==> src/rtl/button_register_pkg.sv <==
// Shared constants for the push-button input register: the read-word
// field positions and the number of buttons on the board.
package button_register_pkg;

    localparam int NUM_BUTTONS = 4;

    localparam int PENDING_HI = 31;
    localparam int PENDING_LO = 28;
    localparam int PRESSED_HI = 27;
    localparam int PRESSED_LO = 24;
    localparam int MASK_HI    = 23;
    localparam int MASK_LO    = 20;

endpackage

==> src/rtl/button_register_if.sv <==
// CPU-side bus of the button register: decoded select, write strobe,
// write data, continuously driven read data and the interrupt line.
interface button_register_if;

    logic        write;
    logic        cs;
    logic [31:0] data_in;
    logic [31:0] data_out;
    logic        irq;

    modport master (
        output write,
        output cs,
        output data_in,
        input  data_out,
        input  irq
    );

    modport slave (
        input  write,
        input  cs,
        input  data_in,
        output data_out,
        output irq
    );

endinterface

==> src/rtl/button_register_debouncer.sv <==
// One button: two-flop synchroniser, inversion to 1 = pressed, and a
// counter that only lets the debounced level follow a sample that has
// been stably different for DEBOUNCE_CYCLES clocks.
module button_register_debouncer #(
    parameter int DEBOUNCE_CYCLES = 50000,
    parameter int COUNT_WIDTH     = 16
) (
    input  logic clock,
    input  logic reset,
    input  logic button_n,
    output logic pressed,
    output logic rise
);

    localparam logic [COUNT_WIDTH-1:0] LAST_COUNT = COUNT_WIDTH'(DEBOUNCE_CYCLES - 1);

    logic                   sync_meta;
    logic                   sync_stable;
    logic                   sync_pressed;
    logic [COUNT_WIDTH-1:0] cnt;

    // Synchronise the raw pin and register its inverted (1 = pressed) form.
    always_ff @(posedge clock or negedge reset) begin
        if (!reset) begin
            sync_meta    <= 1'b1;
            sync_stable  <= 1'b1;
            sync_pressed <= 1'b0;
        end else begin
            sync_meta    <= button_n;
            sync_stable  <= sync_meta;
            sync_pressed <= ~sync_stable;
        end
    end

    // Count consecutive disagreeing samples; any agreement restarts the count.
    always_ff @(posedge clock or negedge reset) begin
        if (!reset) begin
            cnt     <= '0;
            pressed <= 1'b0;
        end else if (sync_pressed == pressed) begin
            cnt <= '0;
        end else if (cnt == LAST_COUNT) begin
            pressed <= sync_pressed;
            cnt     <= '0;
        end else begin
            cnt <= cnt + 1'b1;
        end
    end

    // High in the cycle before the edge on which pressed goes 0 to 1, so the
    // parent can latch the event on that same edge.
    assign rise = sync_pressed && !pressed && (cnt == LAST_COUNT);

endmodule

==> src/rtl/button_register.sv <==
// CPU-readable push-button register: debounced levels, sticky press
// events cleared write-one-to-clear, a per-button interrupt mask and a
// registered level interrupt request.
module button_register
    import button_register_pkg::*;
#(
    parameter int DEBOUNCE_CYCLES = 50000,
    parameter int COUNT_WIDTH     = 16
) (
    input  logic                   clock,
    input  logic                   reset,
    input  logic [NUM_BUTTONS-1:0] buttons_n,
    button_register_if.slave       bus
);

    logic [NUM_BUTTONS-1:0] pressed;
    logic [NUM_BUTTONS-1:0] rise;
    logic [NUM_BUTTONS-1:0] pending;
    logic [NUM_BUTTONS-1:0] mask;
    logic [NUM_BUTTONS-1:0] clear;
    logic                   bus_write;
    logic                   irq_q;
    logic                   unused_data_bits;

    for (genvar i = 0; i < NUM_BUTTONS; i++) begin : g_button
        button_register_debouncer #(
            .DEBOUNCE_CYCLES (DEBOUNCE_CYCLES),
            .COUNT_WIDTH     (COUNT_WIDTH)
        ) u_debouncer (
            .clock    (clock),
            .reset    (reset),
            .button_n (buttons_n[i]),
            .pressed  (pressed[i]),
            .rise     (rise[i])
        );
    end

    assign bus_write = bus.cs && bus.write;
    assign clear     = bus_write ? bus.data_in[PENDING_HI:PENDING_LO] : '0;

    // The pressed field of a write and the unused low bits carry no meaning.
    assign unused_data_bits = ^{bus.data_in[PRESSED_HI:PRESSED_LO], bus.data_in[MASK_LO-1:0]};

    // Pending events: a new press outranks a simultaneous clear of the same bit.
    always_ff @(posedge clock or negedge reset) begin
        if (!reset) begin
            pending <= '0;
        end else begin
            pending <= (pending & ~clear) | rise;
        end
    end

    // Interrupt mask, loaded whole by any write.
    always_ff @(posedge clock or negedge reset) begin
        if (!reset) begin
            mask <= '0;
        end else if (bus_write) begin
            mask <= bus.data_in[MASK_HI:MASK_LO];
        end
    end

    // Level interrupt, registered from the current pending and mask.
    always_ff @(posedge clock or negedge reset) begin
        if (!reset) begin
            irq_q <= 1'b0;
        end else begin
            irq_q <= |(pending & mask);
        end
    end

    // Read word assembled straight from the registers.
    always_comb begin
        bus.data_out                        = '0;
        bus.data_out[PENDING_HI:PENDING_LO] = pending;
        bus.data_out[PRESSED_HI:PRESSED_LO] = pressed;
        bus.data_out[MASK_HI:MASK_LO]       = mask;
    end

    assign bus.irq = irq_q;

endmodule

==> src/flat_wrapper.sv <==
// flat-port wrapper written by rule: the top's interface ports become plain ports
module button_register_flat import button_register_pkg::*;
#(
    parameter int DEBOUNCE_CYCLES = 50000,
    parameter int COUNT_WIDTH     = 16
)
  (clock, reset, buttons_n, bus_write, bus_cs, bus_data_in, bus_data_out, bus_irq);
  button_register_if bus_i ();
  input  logic clock;
  input  logic reset;
  input  logic [NUM_BUTTONS-1:0] buttons_n;
  input wire logic [$bits(bus_i.write)-1:0] bus_write;
  input wire logic [$bits(bus_i.cs)-1:0] bus_cs;
  input wire logic [$bits(bus_i.data_in)-1:0] bus_data_in;
  output wire logic [$bits(bus_i.data_out)-1:0] bus_data_out;
  output wire logic [$bits(bus_i.irq)-1:0] bus_irq;
  assign bus_i.write = bus_write;
  assign bus_i.cs = bus_cs;
  assign bus_i.data_in = bus_data_in;
  assign bus_data_out = bus_i.data_out;
  assign bus_irq = bus_i.irq;
  button_register #(.DEBOUNCE_CYCLES(DEBOUNCE_CYCLES), .COUNT_WIDTH(COUNT_WIDTH)) u_core (.clock(clock), .reset(reset), .buttons_n(buttons_n), .bus(bus_i));
endmodule
==> config.mk <==
export PLATFORM = ihp-sg13g2
export DESIGN_NAME = button_register_flat
export DESIGN_NICKNAME = d
export VERILOG_FILES = /design/src/rtl/button_register_pkg.sv /design/src/rtl/button_register_if.sv /design/src/rtl/button_register_debouncer.sv /design/src/rtl/button_register.sv /design/src/flat_wrapper.sv
export SDC_FILE = /design/constraint.sdc
export NUM_CORES = 1
export LEC_CHECK = 0
export BUFFER_PORTS_ARGS = -buffer_cell sg13g2_buf_2
export CAP_MARGIN = 5
export CORE_ASPECT_RATIO = 0.75
export CORE_MARGIN = 35
export CORE_UTILIZATION = 50
export CTS_CLUSTER_SIZE = 8
export DETAILED_ROUTE_END_ITERATION = 8
export PLACE_DENSITY_LB_ADDON = 0.1
export SYNTH_ARGS = -nofsm -noshare
export SYNTH_HDL_FRONTEND = slang
export SYNTH_SLANG_ARGS = --single-unit
==> constraint.sdc <==
create_clock -name clock -period 1.2 [get_ports clock]
set_clock_uncertainty 0.15 [all_clocks]
set_input_delay 0.12 -clock clock [delete_from_list [all_inputs] [get_ports clock]]
set_output_delay 0.12 -clock clock [all_outputs]
set_load 0.01 [all_outputs]
==> flow_metrics.py, run 1 <==
metrics = {
    "sta": {
        "period_needed_ns": 1.19,
        "hold_ws_ns": 0.0391,
        "period_share_pct": 99.1,
        "slew_headroom_pct": 87.4,
        "final-setup-viol-count": 0,
        "rsz0062_at_grt": "yes",
        "slew_viol_final": 0,
        "drv_fanout": 1,
        "hold_viol": 0,
        "setup_tns_ns": 0,
        "tightest_slew_ns": 0.317,
        "setup_ws_ns": 0.0111,
        "clock.fmax_mhz": 841,
    },
    "placement": {
        "gp_congestion": 0.494,
        "dp_slack_ns": 0.00927,
        "io_buffer_count": 28,
        "hpwlAfterDp_um": 10400,
        "dp.cells": 505,
    },
    "run": {
        "cap_violations": 0,
    },
    "worst_setup_path": {
        "cp_max_fo": 7,
        "worstPathArrival_ns": 1.21,
        "critical_path_required_ns": 1.22,
        "crit_type": "reg2reg",
        "startpoint_type": "register",
        "critPathCaptureType": "register",
    },
    "power_and_ir_drop": {
        "p_leak_uw": 0.365,
        "power_density_mw_per_mm2": 752,
        "ir_drop_mv": 14.1,
    },
    "layout": {
        "fill_cells": 688,
        "area_growth_pct": 26.5,
        "multi_input_area_mm2": 0.00309,
        "layout.cells.non_filler": 557,
        "drive_gt1_share_pct": 17.8,
        "final_nets": 592,
        "diodes": 0,
        "seq_area_mm2": 0.00437,
    },
    "clock_network": {
        "numCtsBuffers": 17,
        "path_clk_slew_ns": 0.03,
        "h-tree-depth": 4,
        "cts_tree": "done",
        "clock-sinks": 89,
        "root_buffer": "buf_8",
        "clk_latency_ns": 0.30,
        "clock_tree.buffer_depth": 2,
    },
    "status": {
        "status": "finished with violations",
        "violations": "fanout limit",
    },
    "routing": {
        "wl_per_cell_um": 25.1,
        "vias": 3164,
        "dr.pass1.iters": 4,
        "ant_nets": 0,
        "first_iter_violations": 129,
        "vias_per_cell": 5.68,
        "wl_um": 14000,
        "drc": 0,
    },
    "min_path": {
        "hp-class": "reg2reg",
    },
    "die": {
        "die_y_um": 177,
        "core_area_mm2": 0.0145,
        "initial_core_util_pct": 52.6,
        "io_pins": 73,
        "row_count": 27,
        "nWellTaps": 0,
        "die_w_um": 213,
        "die-area_mm2": 0.0377,
    },
    "synth": {
        "syn_inst": 425,
        "yosys_most_used_dff": "dfrbpq_1",
        "netlist_area_mm2": 0.00766,
        "yosysUniqueCellTypes": 27,
        "syn_area_per_cell_um2": 18.0,
        "yosysSeqAreaShare_pct": 56.9,
        "ys_seq_elements": 89,
        "ys_warn_count": 1,
    },
    "grt": {
        "grt_pass1_vias": 3361,
        "overflow": 0,
        "grt_pass1_wl_um": 21500,
        "grt_max_degree": 17,
        "grt_antenna_before_repair": 0,
        "grt_usage_pct": 4.93,
    },
}
==> final timing paths <==
kind | start | endpoint | slack, ns | depth (start not counted)
max | u_core.g_button[1].u_debouncer.cnt[1]$_DFF_PN0_ | u_core.g_button[1].u_debouncer.cnt[12]$_DFF_PN0_ | 0.01 | 5
min | u_core.g_button[3].u_debouncer.sync_stable$_DFF_PN1_ | u_core.g_button[3].u_debouncer.sync_pressed$_DFF_PN0_ | 0.04 | 0
max in group asynchronous | reset | u_core.g_button[1].u_debouncer.cnt[15]$_DFF_PN0_ | 0.25 | 4
min in group asynchronous | reset | u_core.g_button[2].u_debouncer.cnt[6]$_DFF_PN0_ | 0.30 | 2
min reg2reg | u_core.g_button[3].u_debouncer.sync_stable$_DFF_PN1_ | u_core.g_button[3].u_debouncer.sync_pressed$_DFF_PN0_ | 0.04 | 0
max reg2reg | u_core.g_button[1].u_debouncer.cnt[1]$_DFF_PN0_ | u_core.g_button[1].u_debouncer.cnt[12]$_DFF_PN0_ | 0.01 | 5
==> power by group <==
part | internal, uW | total (uW) | switching, uW
clock | 2010 | 2920 | 913
sequential | 4080 | 4110 | 32.4
combinational | 111 | 253 | 142
==> metrics by stage <==
stage / util (%) / cell area, um^2 / power [uW]
after floorplan: - / 7800 / 4240
after global placement: 57.4 / 8350 / 4350
after detailed placement: 57.4 / 8350 / 4360
after CTS: 64.4 / 9370 / 7320
after global routing: 66.6 / 9690 / 7460
final: 66.6 / 9690 / 7290
==> area by class of cell <==
cell class	instances	area share [%]
Clock buffer	17	7.73
Timing Repair Buffer	124	12.1
Multi-Input combinational cell	278	31.9
Clock inverter	7	0.393
Inverter	22	1.24
Sequential cell	89	45.1
Tie cell	20	1.50
==> cell usage after synthesis, types with 7 or more instances <==
| library cell | number | area, um^2 |
|---|---|---|
| inv_1 | 22 | 120 |
| nor4_1 | 18 | 196 |
| mux2_1 | 8 | 145 |
| buf_1 | 32 | 232 |
| nand4_1 | 21 | 229 |
| dfrbpq_1 | 89 | 4360 |
| nand3_1 | 18 | 163 |
| nand2_1 | 19 | 138 |
| xnor2_1 | 44 | 639 |
| o21ai_1 | 15 | 136 |
| nor2_1 | 68 | 494 |
| xor2_1 | 15 | 218 |
| nor3_1 | 7 | 63.5 |
| nand2b_1 | 7 | 63.5 |
==> registers in the layout, indices dropped and copies added, names as in the netlist <==
register and cells:
u_core.bus.irq 1, u_core.g_button.u_debouncer.sync_meta 4, u_core.g_button.u_debouncer.sync_pressed 4, u_core.g_button.u_debouncer.pressed 4, u_core.pending 4, u_core.mask 4
u_core.g_button.u_debouncer.cnt 64, u_core.g_button.u_debouncer.sync_stable 4
==> cells in the final DEF (no fill, tap or decap), drive strengths merged <==
cell / netlist / layout
o21ai: 15 / 15
and4: 4 / 4
nand4: 21 / 21
a21oi: 5 / 5
a21o: 1 / 1
dfrbpq: 89 / 89
buf: 35 / 127
nor2b: 5 / 5
or3: 5 / 5
and2: 3 / 3
nor3: 7 / 7
nor2: 68 / 68
dlygate4sd3: 0 / 14
nand2: 19 / 19
nand2b: 7 / 7
mux2: 8 / 8
tielo: 1 / 20
nor4: 18 / 18
and3: 2 / 2
nand3b: 1 / 1
or2: 5 / 5
xnor2: 44 / 44
inv: 22 / 29
xor2: 15 / 15
nand3: 18 / 18
a22oi: 2 / 2
or4: 5 / 5
==> worst max-delay path, stage by stage (launching register included) <==
cell and delay (ns):
dfrbpq_1 0.18, and4_2 0.22, nand4_1 0.15, buf_2 0.14, or3_1 0.15, a21oi_2 0.07
==> timing repair <==
action	4_1_cts	5_1_grt
pin swaps	0	22
setup endpoints to repair	1	32
gates cloned	0	0
setup buffers	0	14
hold buffers	14	0
resized for setup	1	35
hold endpoints to repair	13	0
==> logic make-up (layout without fill, tap and decap cells) <==
logic type,after synthesis,in the layout,share of synthesized area (%)
DFF,89,89,56.9
buffers and inverters,57,170,4.95
muxes,8,8,1.89
and+or+nand+nor,188,188,22.1
AOI/OAI and AO/OA,23,23,2.82
other,1,20,0.0947
xor gates and xnor gates,59,59,11.2
==> layer usage <==
layer   GRT usage, %  vias to the layer above  routed length [um]  part of all wire, %
Metal1             -                     1727                   -                    -
Metal4             0                        0                 106                 0.76
Metal5             0                        -                   0                    0
Metal3          7.83                       25                5830                   42
Metal2          12.4                     1412                8050                   58
Power figures use the tool's default switching activity.
==> run 2, diff against run 1 <==
--- a/config.mk
+++ b/config.mk
@@ -12,6 +12,7 @@
 export CORE_UTILIZATION = 50
 export CTS_CLUSTER_SIZE = 8
 export DETAILED_ROUTE_END_ITERATION = 8
+export MAX_ROUTING_LAYER = Metal4
 export PLACE_DENSITY_LB_ADDON = 0.1
 export SYNTH_ARGS = -nofsm -noshare
 export SYNTH_HDL_FRONTEND = slang
==> run 2 against run 1 <==
The flow still finishes with violations (fanout limit). Routed wire length down 0.29%. Sequential power about the same. Maximum frequency hardly changed. Total power about the same. Flip-flop and latch count unchanged. Via count is 0.28% higher. Final cell count unchanged. Setup slack improved by 0.00081 ns. Critical path depth is 1 lower. Cell area unchanged. Clock power hardly changed. Largest cell class unchanged.
==> flow_metrics.py, run 2 (synthesis results as in run 1) <==
metrics = {
    "routing": {
        "drc": 0,
        "dr.pass1.iters": 4,
        "wl_um": 13900,
        "wl_per_cell_um": 25.0,
        "vias_per_cell": 5.70,
        "vias": 3173,
        "first_iter_violations": 145,
        "ant_nets": 0,
    },
    "die": {
        "row_count": 27,
        "io_pins": 73,
        "initial_core_util_pct": 52.6,
        "die_y_um": 177,
        "core_area_mm2": 0.0145,
        "nWellTaps": 0,
        "die_w_um": 213,
        "die-area_mm2": 0.0377,
    },
    "placement": {
        "io_buffer_count": 28,
        "gp_congestion": 0.609,
        "dp.cells": 505,
        "hpwlAfterDp_um": 10400,
    },
    "layout": {
        "regMostFlops": "u_core.g_button.u_debouncer.cnt",
        "diodes": 0,
        "layout.cells.non_filler": 557,
        "fill_cells": 689,
        "final_nets": 592,
        "area_growth_pct": 26.5,
        "drive_gt1_share_pct": 17.8,
        "largest_register_ffs": 64,
        "layout_commonest_cell": "dfrbpq_1",
        "mostFrequentLayoutCells": "82 x dfrbpq_1, 63 x nor2_1, 60 x buf_1, 44 x xnor2_1, 43 x buf_2",
    },
    "worst_setup_path": {
        "crit_type": "reg2reg",
        "crit_path_max_incr_delay_ns": 0.28,
        "r2r_slack_ns": 0.01,
        "critical_path_required_ns": 1.23,
        "critPathTopFamily": "simple AND/OR/NAND/NOR gates",
        "cp_slowest_cell": "nand4_1",
        "crit_path_cell_trace": "nand4_1 -> nor4_1 -> xnor2_1 -> nor2_1",
        "startpoint_type": "register",
        "rr_startpoint": "u_core.g_button[0].u_debouncer.cnt[12]$_DFF_PN0_",
        "worstPathArrival_ns": 1.21,
        "critPathBufInv": 0,
        "critPathCaptureType": "register",
        "worst_r2r_path_depth": 4,
        "r2r-end": "u_core.g_button[0].u_debouncer.cnt[15]$_DFF_PN0_",
        "cp_max_fo": 3,
    },
    "grt": {
        "grt_antenna_before_repair": 0,
        "overflow": 0,
        "grt_usage_pct": 6.84,
        "grt_pass1_wl_um": 21600,
        "grt_max_degree": 17,
        "grt_pass1_vias": 3390,
    },
    "sta": {
        "setup_tns_ns": 0,
        "rsz0062_at_grt": "yes",
        "hold_viol": 0,
        "period_needed_ns": 1.19,
        "final-setup-viol-count": 0,
        "clock.fmax_mhz": 842,
        "drv_fanout": 1,
        "period_share_pct": 99.0,
        "slew_headroom_pct": 87.7,
        "slew_viol_final": 0,
        "hold_ws_ns": 0.0393,
        "tightest_slew_ns": 0.308,
    },
    "clock_network": {
        "clock-sinks": 89,
        "numCtsBuffers": 17,
        "h-tree-depth": 4,
        "root_buffer": "buf_8",
        "cts_tree": "done",
        "clk_latency_ns": 0.30,
        "clock_tree.buffer_depth": 2,
        "path_clk_slew_ns": 0.03,
    },
    "min_path": {
        "worstHoldStart": "u_core.g_button[3].u_debouncer.sync_stable$_DFF_PN1_",
        "whs_endpoint": "u_core.g_button[3].u_debouncer.sync_pressed$_DFF_PN0_",
        "hp-class": "reg2reg",
        "hold_depth": 0,
    },
    "power_and_ir_drop": {
        "finalPower_uw": 7280,
        "power_density_mw_per_mm2": 752,
        "p_leak_uw": 0.365,
        "ir_drop_mv": 14.1,
    },
    "status": {
        "status": "finished with violations",
        "violations": "fanout limit",
    },
    "run": {
        "cap_violations": 0,
    },
}
run 2: cell counts in the layout (fill, tap and decap cells not counted):
No cell type changed its count.
run 2: per-stage QoR:
step / instance area [um^2] / utilization (%) / setup slack, ns
5_1_grt: 9690 / 66.6 / -0.0618
6_report: 9690 / 66.6 / 0.0119
3_5_place_dp: 8350 / 57.4 / 0.00927
3_3_place_gp: 8350 / 57.4 / 0.0146
2_1_floorplan: 7800 / - / 0.0338
4_1_cts: 9370 / 64.4 / 0.0147
run 2: final cells by class:
class                      instances  area (um^2)  area share [%]
sequential                        89         4370            45.1
multi-input combinational        278         3090            31.9
timing repair buffer             124         1170            12.1
clock buffer                      17          749            7.73
tie                               20          145            1.50
inverter                          22          120            1.24
clock inverter                     7         38.1           0.393
run 2: repair_timing:
item                                    in CTS  in global routing
resized for setup                            1                 35
endpoints found under the setup margin       1                 32
pin swaps                                    0                 22
endpoints found under the hold margin       13                  0
setup buffers                                0                 14
hold buffers                                14                  0
run 2: routing by layer:
layer	global-route usage [%]	wire, um
Metal5	-	0
Metal4	0	109
Metal3	7.80	5820
Metal2	12.5	8010
run 2: power breakdown:
| part | switching, uW | internal, uW | total, uW |
|---|---|---|---|
| Clock | 908 | 2010 | 2920 |
| Combinational | 142 | 111 | 253 |
| Sequential | 32.4 | 4080 | 4110 |
| Total | 1080 | 6200 | 7280 |
run 2: worst max-delay path by stage:
stage	start	to	slack, ns	cells after the start
after global placement	u_core.g_button[1].u_debouncer.cnt[3]$_DFF_PN0_	u_core.g_button[1].u_debouncer.cnt[13]$_DFF_PN0_	0.01	5
after global routing	u_core.g_button[1].u_debouncer.cnt[1]$_DFF_PN0_	u_core.g_button[1].u_debouncer.cnt[11]$_DFF_PN0_	-0.06	5
after floorplan	u_core.g_button[1].u_debouncer.cnt[0]$_DFF_PN0_	u_core.g_button[1].u_debouncer.cnt[14]$_DFF_PN0_	0.03	6
after CTS	u_core.g_button[1].u_debouncer.cnt[0]$_DFF_PN0_	u_core.g_button[1].u_debouncer.cnt[15]$_DFF_PN0_	0.01	5
final	u_core.g_button[0].u_debouncer.cnt[12]$_DFF_PN0_	u_core.g_button[0].u_debouncer.cnt[15]$_DFF_PN0_	0.01	4
after detailed placement	u_core.g_button[1].u_debouncer.cnt[3]$_DFF_PN0_	u_core.g_button[1].u_debouncer.cnt[13]$_DFF_PN0_	0.009	5
==> run 3, diff against run 2 <==
--- a/config.mk
+++ b/config.mk
@@ -5,6 +5,7 @@
 export SDC_FILE = /design/constraint.sdc
 export NUM_CORES = 1
 export LEC_CHECK = 0
+export ABC_AREA = 1
 export BUFFER_PORTS_ARGS = -buffer_cell sg13g2_buf_2
 export CAP_MARGIN = 5
 export CORE_ASPECT_RATIO = 0.75
==> run 3 against run 2 <==
The flow finishes with violations (fanout limit, setup timing). Maximum frequency is 22% lower. Setup slack got worse by 0.34 ns. Core utilization rose by 3.7 points. Combinational power decreased by 4%. Synthesized cell count unchanged. Routed wire length shrank 3.6%. Area after synthesis shrank 6.3%. Total power down 15%. Clock power shrank 36%. Non-clock buffer count increased by 49. Register-to-register slack got worse by 0.34 ns. Largest cell class unchanged. Highest routed layer unchanged.
==> flow_metrics.py, run 3 <==
metrics = {
    "status": {
        "status": "finished with violations",
        "violations": "fanout limit, setup timing",
    },
    "routing": {
        "vias_per_cell": 5.25,
        "ant_nets": 0,
        "drc": 0,
        "dr.pass1.iters": 4,
        "wl_um": 13400,
        "first_iter_violations": 110,
        "wl_per_cell_um": 21.6,
        "vias": 3261,
    },
    "synth": {
        "syn_area_per_cell_um2": 16.9,
        "yosysSeqAreaShare_pct": 60.7,
        "ys_top_cells_by_count": "89 x dfrbpq_1, 71 x nor2_1, 64 x inv_1",
        "ys_warn_count": 1,
        "ys_seq_elements": 89,
        "synth_top_area_cell": "dfrbpq_1",
        "synth_area_leaders": "dfrbpq_1 61%, nor2_1 7.2%, nor3_1 6.7%, inv_1 4.9%, nand2_1 3.1%",
        "yosysUniqueCellTypes": 22,
        "synth-compound-area-share_pct": 1.64,
        "yosysMostFrequentCell": "dfrbpq_1",
        "synthSimpleGateAreaFrac_pct": 26.5,
        "yosys_most_used_dff": "dfrbpq_1",
        "synth-xor-area-share_pct": 1.42,
        "synth_comb_area_leader": "simple AND/OR/NAND/NOR gates",
        "netlist_area_mm2": 0.00718,
        "syn_inst": 425,
        "synth_top_area_share_pct": 60.7,
        "synth_mux_area_share_pct": 2.02,
    },
    "sta": {
        "setup_ws_ns": -0.328,
        "slew_viol_final": 0,
        "clock.fmax_mhz": 654,
        "final-setup-viol-count": 36,
        "rsz0062_at_grt": "yes",
        "period_needed_ns": 1.53,
        "slew_headroom_pct": 89.1,
        "period_share_pct": 127,
        "tightest_slew_ns": 0.273,
        "drv_fanout": 1,
        "hold_viol": 0,
        "setup_tns_ns": -6.41,
    },
    "placement": {
        "placed_area_mm2": 0.00813,
        "io_buffer_count": 28,
        "gp_congestion": 0.609,
        "dp_slack_ns": -0.336,
        "hpwlAfterDp_um": 9530,
    },
    "layout": {
        "fin_area_mm2": 0.00955,
        "largest_register_ffs": 64,
        "area_growth_pct": 33.0,
        "layout_commonest_cell": "buf_1",
        "final_nets": 649,
        "drive_gt1_share_pct": 31.6,
        "fill_cells": 608,
        "mostFrequentLayoutCells": "96 x buf_1, 82 x dfrbpq_1, 66 x buf_2, 54 x inv_1, 50 x nor2_1",
        "regMostFlops": "u_core.g_button.u_debouncer.cnt",
        "diodes": 0,
    },
    "worst_setup_path": {
        "startpoint_type": "register",
        "cp_common_cell": "nand2_2",
        "cp_slowest_cell": "dfrbpq_2",
        "crit_type": "reg2reg",
        "critPathCaptureType": "register",
        "cp_max_fo": 3,
        "crit_path_cell_trace": "nand2_2 -> nor2b_2 -> nand2_2 -> nor2b_2 -> nand2_2 -> nor2b_2 -> nand2_2 -> nor2_2 -> nand3_1 -> nor3_2 -> nand2_2 -> nand2_2 -> nand2_2 -> nor2_2",
        "crit_path_max_incr_delay_ns": 0.19,
        "worstPathArrival_ns": 1.60,
        "critical_path_required_ns": 1.27,
    },
    "power_and_ir_drop": {
        "p_leak_uw": 0.318,
        "power_density_mw_per_mm2": 648,
        "ir_drop_mv": 10.2,
    },
    "grt": {
        "overflow": 0,
        "grt_pass1_wl_um": 21000,
        "grt_usage_pct": 6.91,
        "grt_pass1_vias": 3385,
        "grt_max_degree": 17,
        "grt_antenna_before_repair": 0,
    },
    "clock_network": {
        "h-tree-depth": 4,
        "cts_tree": "done",
        "path_clk_slew_ns": 0.04,
        "root_buffer": "buf_4",
        "clk_latency_ns": 0.34,
        "clock_tree.buffer_depth": 2,
        "numCtsBuffers": 17,
        "clock-sinks": 89,
    },
    "die": {
        "core_area_mm2": 0.0136,
        "io_pins": 73,
        "row_count": 26,
        "die_y_um": 174,
        "nWellTaps": 0,
        "die_w_um": 208,
        "die-area_mm2": 0.0362,
        "initial_core_util_pct": 52.8,
    },
    "min_path": {
        "hp-class": "in2reg",
    },
    "run": {
        "cap_violations": 0,
    },
}
-- run 3: changes by cell type after synthesis, sizes merged, moves of 5 or more --
cell   previous run  this run
buf              35        27
inv              22        64
nand2            19        38
nand3            18         8
nand4            21        10
nor2b             5        13
nor3              7        61
nor4             18         6
or2               5         0
or3               5         0
or4               5         0
xnor2            44         7
xor2             15         0
-- run 3: report_power, final --
group	total (uW)	internal [uW]	switching (uW)
clock	1860	1090	767
combinational	243	107	136
sequential	4090	4070	24.6
-- run 3: through the flow --
step / hold slack [ns] / std cells / utilization, % / total power, uW
floorplan: 0.0208 / 444 / - / 4220
global placement: 0.0337 / 541 / 59.9 / 4330
finish: 0.0328 / 621 / 70.3 / 6190
global route: 0.0424 / 621 / 70.3 / 6380
detailed placement: 0.0353 / 541 / 59.9 / 4340
CTS: 0.0331 / 626 / 68.5 / 6220
-- run 3: cell type report --
type	instances	area [um^2]	area share, %
inverter	64	394	4.12
clock inverter	7	38.1	0.399
sequential	89	4370	45.8
clock buffer	24	443	4.64
tie	20	145	1.52
multi-input combinational	244	2580	27.1
timing repair buffer	173	1570	16.5
-- run 3: final timing paths --
check	from	end	slack, ns	cells past startpoint
hold reg to reg	u_core.g_button[2].u_debouncer.sync_stable$_DFF_PN1_	u_core.g_button[2].u_debouncer.sync_pressed$_DFF_PN0_	0.04	0
max in group asynchronous	reset	u_core.g_button[2].u_debouncer.sync_pressed$_DFF_PN0_	0.31	4
setup reg to reg	u_core.g_button[3].u_debouncer.cnt[1]$_DFF_PN0_	u_core.g_button[3].u_debouncer.cnt[15]$_DFF_PN0_	-0.33	14
hold / removal	bus_cs	u_core.mask[3]$_DFFE_PN0P_	0.03	4
setup / recovery	u_core.g_button[3].u_debouncer.cnt[1]$_DFF_PN0_	u_core.g_button[3].u_debouncer.cnt[15]$_DFF_PN0_	-0.33	14
min in group asynchronous	reset	u_core.g_button[0].u_debouncer.cnt[15]$_DFF_PN0_	0.23	2
-- run 3: kinds of logic (layout without fill, tap and decap cells) --
logic type / Yosys count / after routing
other cells: 1 / 20
compound gates: 13 / 13
simple gates: 216 / 216
buf+inv: 91 / 268
flops: 89 / 89
mux: 8 / 8
xor+xnor: 7 / 7
-- run 3: critical path: cells and delay by family, from the launching register on --
kind          cells  cell delay [ns]
simple gates     14             1.05
flops             1             0.19
-- run 3: per-layer routing --
layer,global-route usage [%],wire (um),vias up
Metal3,7.68,5480,52
Metal5,-,0,-
Metal4,0,275,0
Metal2,12.9,7680,1441
Metal1,-,-,1768
-- run 3: repair_timing --
item,in CTS,in global routing
cloned,0,0
endpoints found under the setup margin,37,55
gates resized for setup,50,72
hold buffers,13,0
pin swaps,23,25
setup buffers,44,45
hold endpoints to repair,15,0
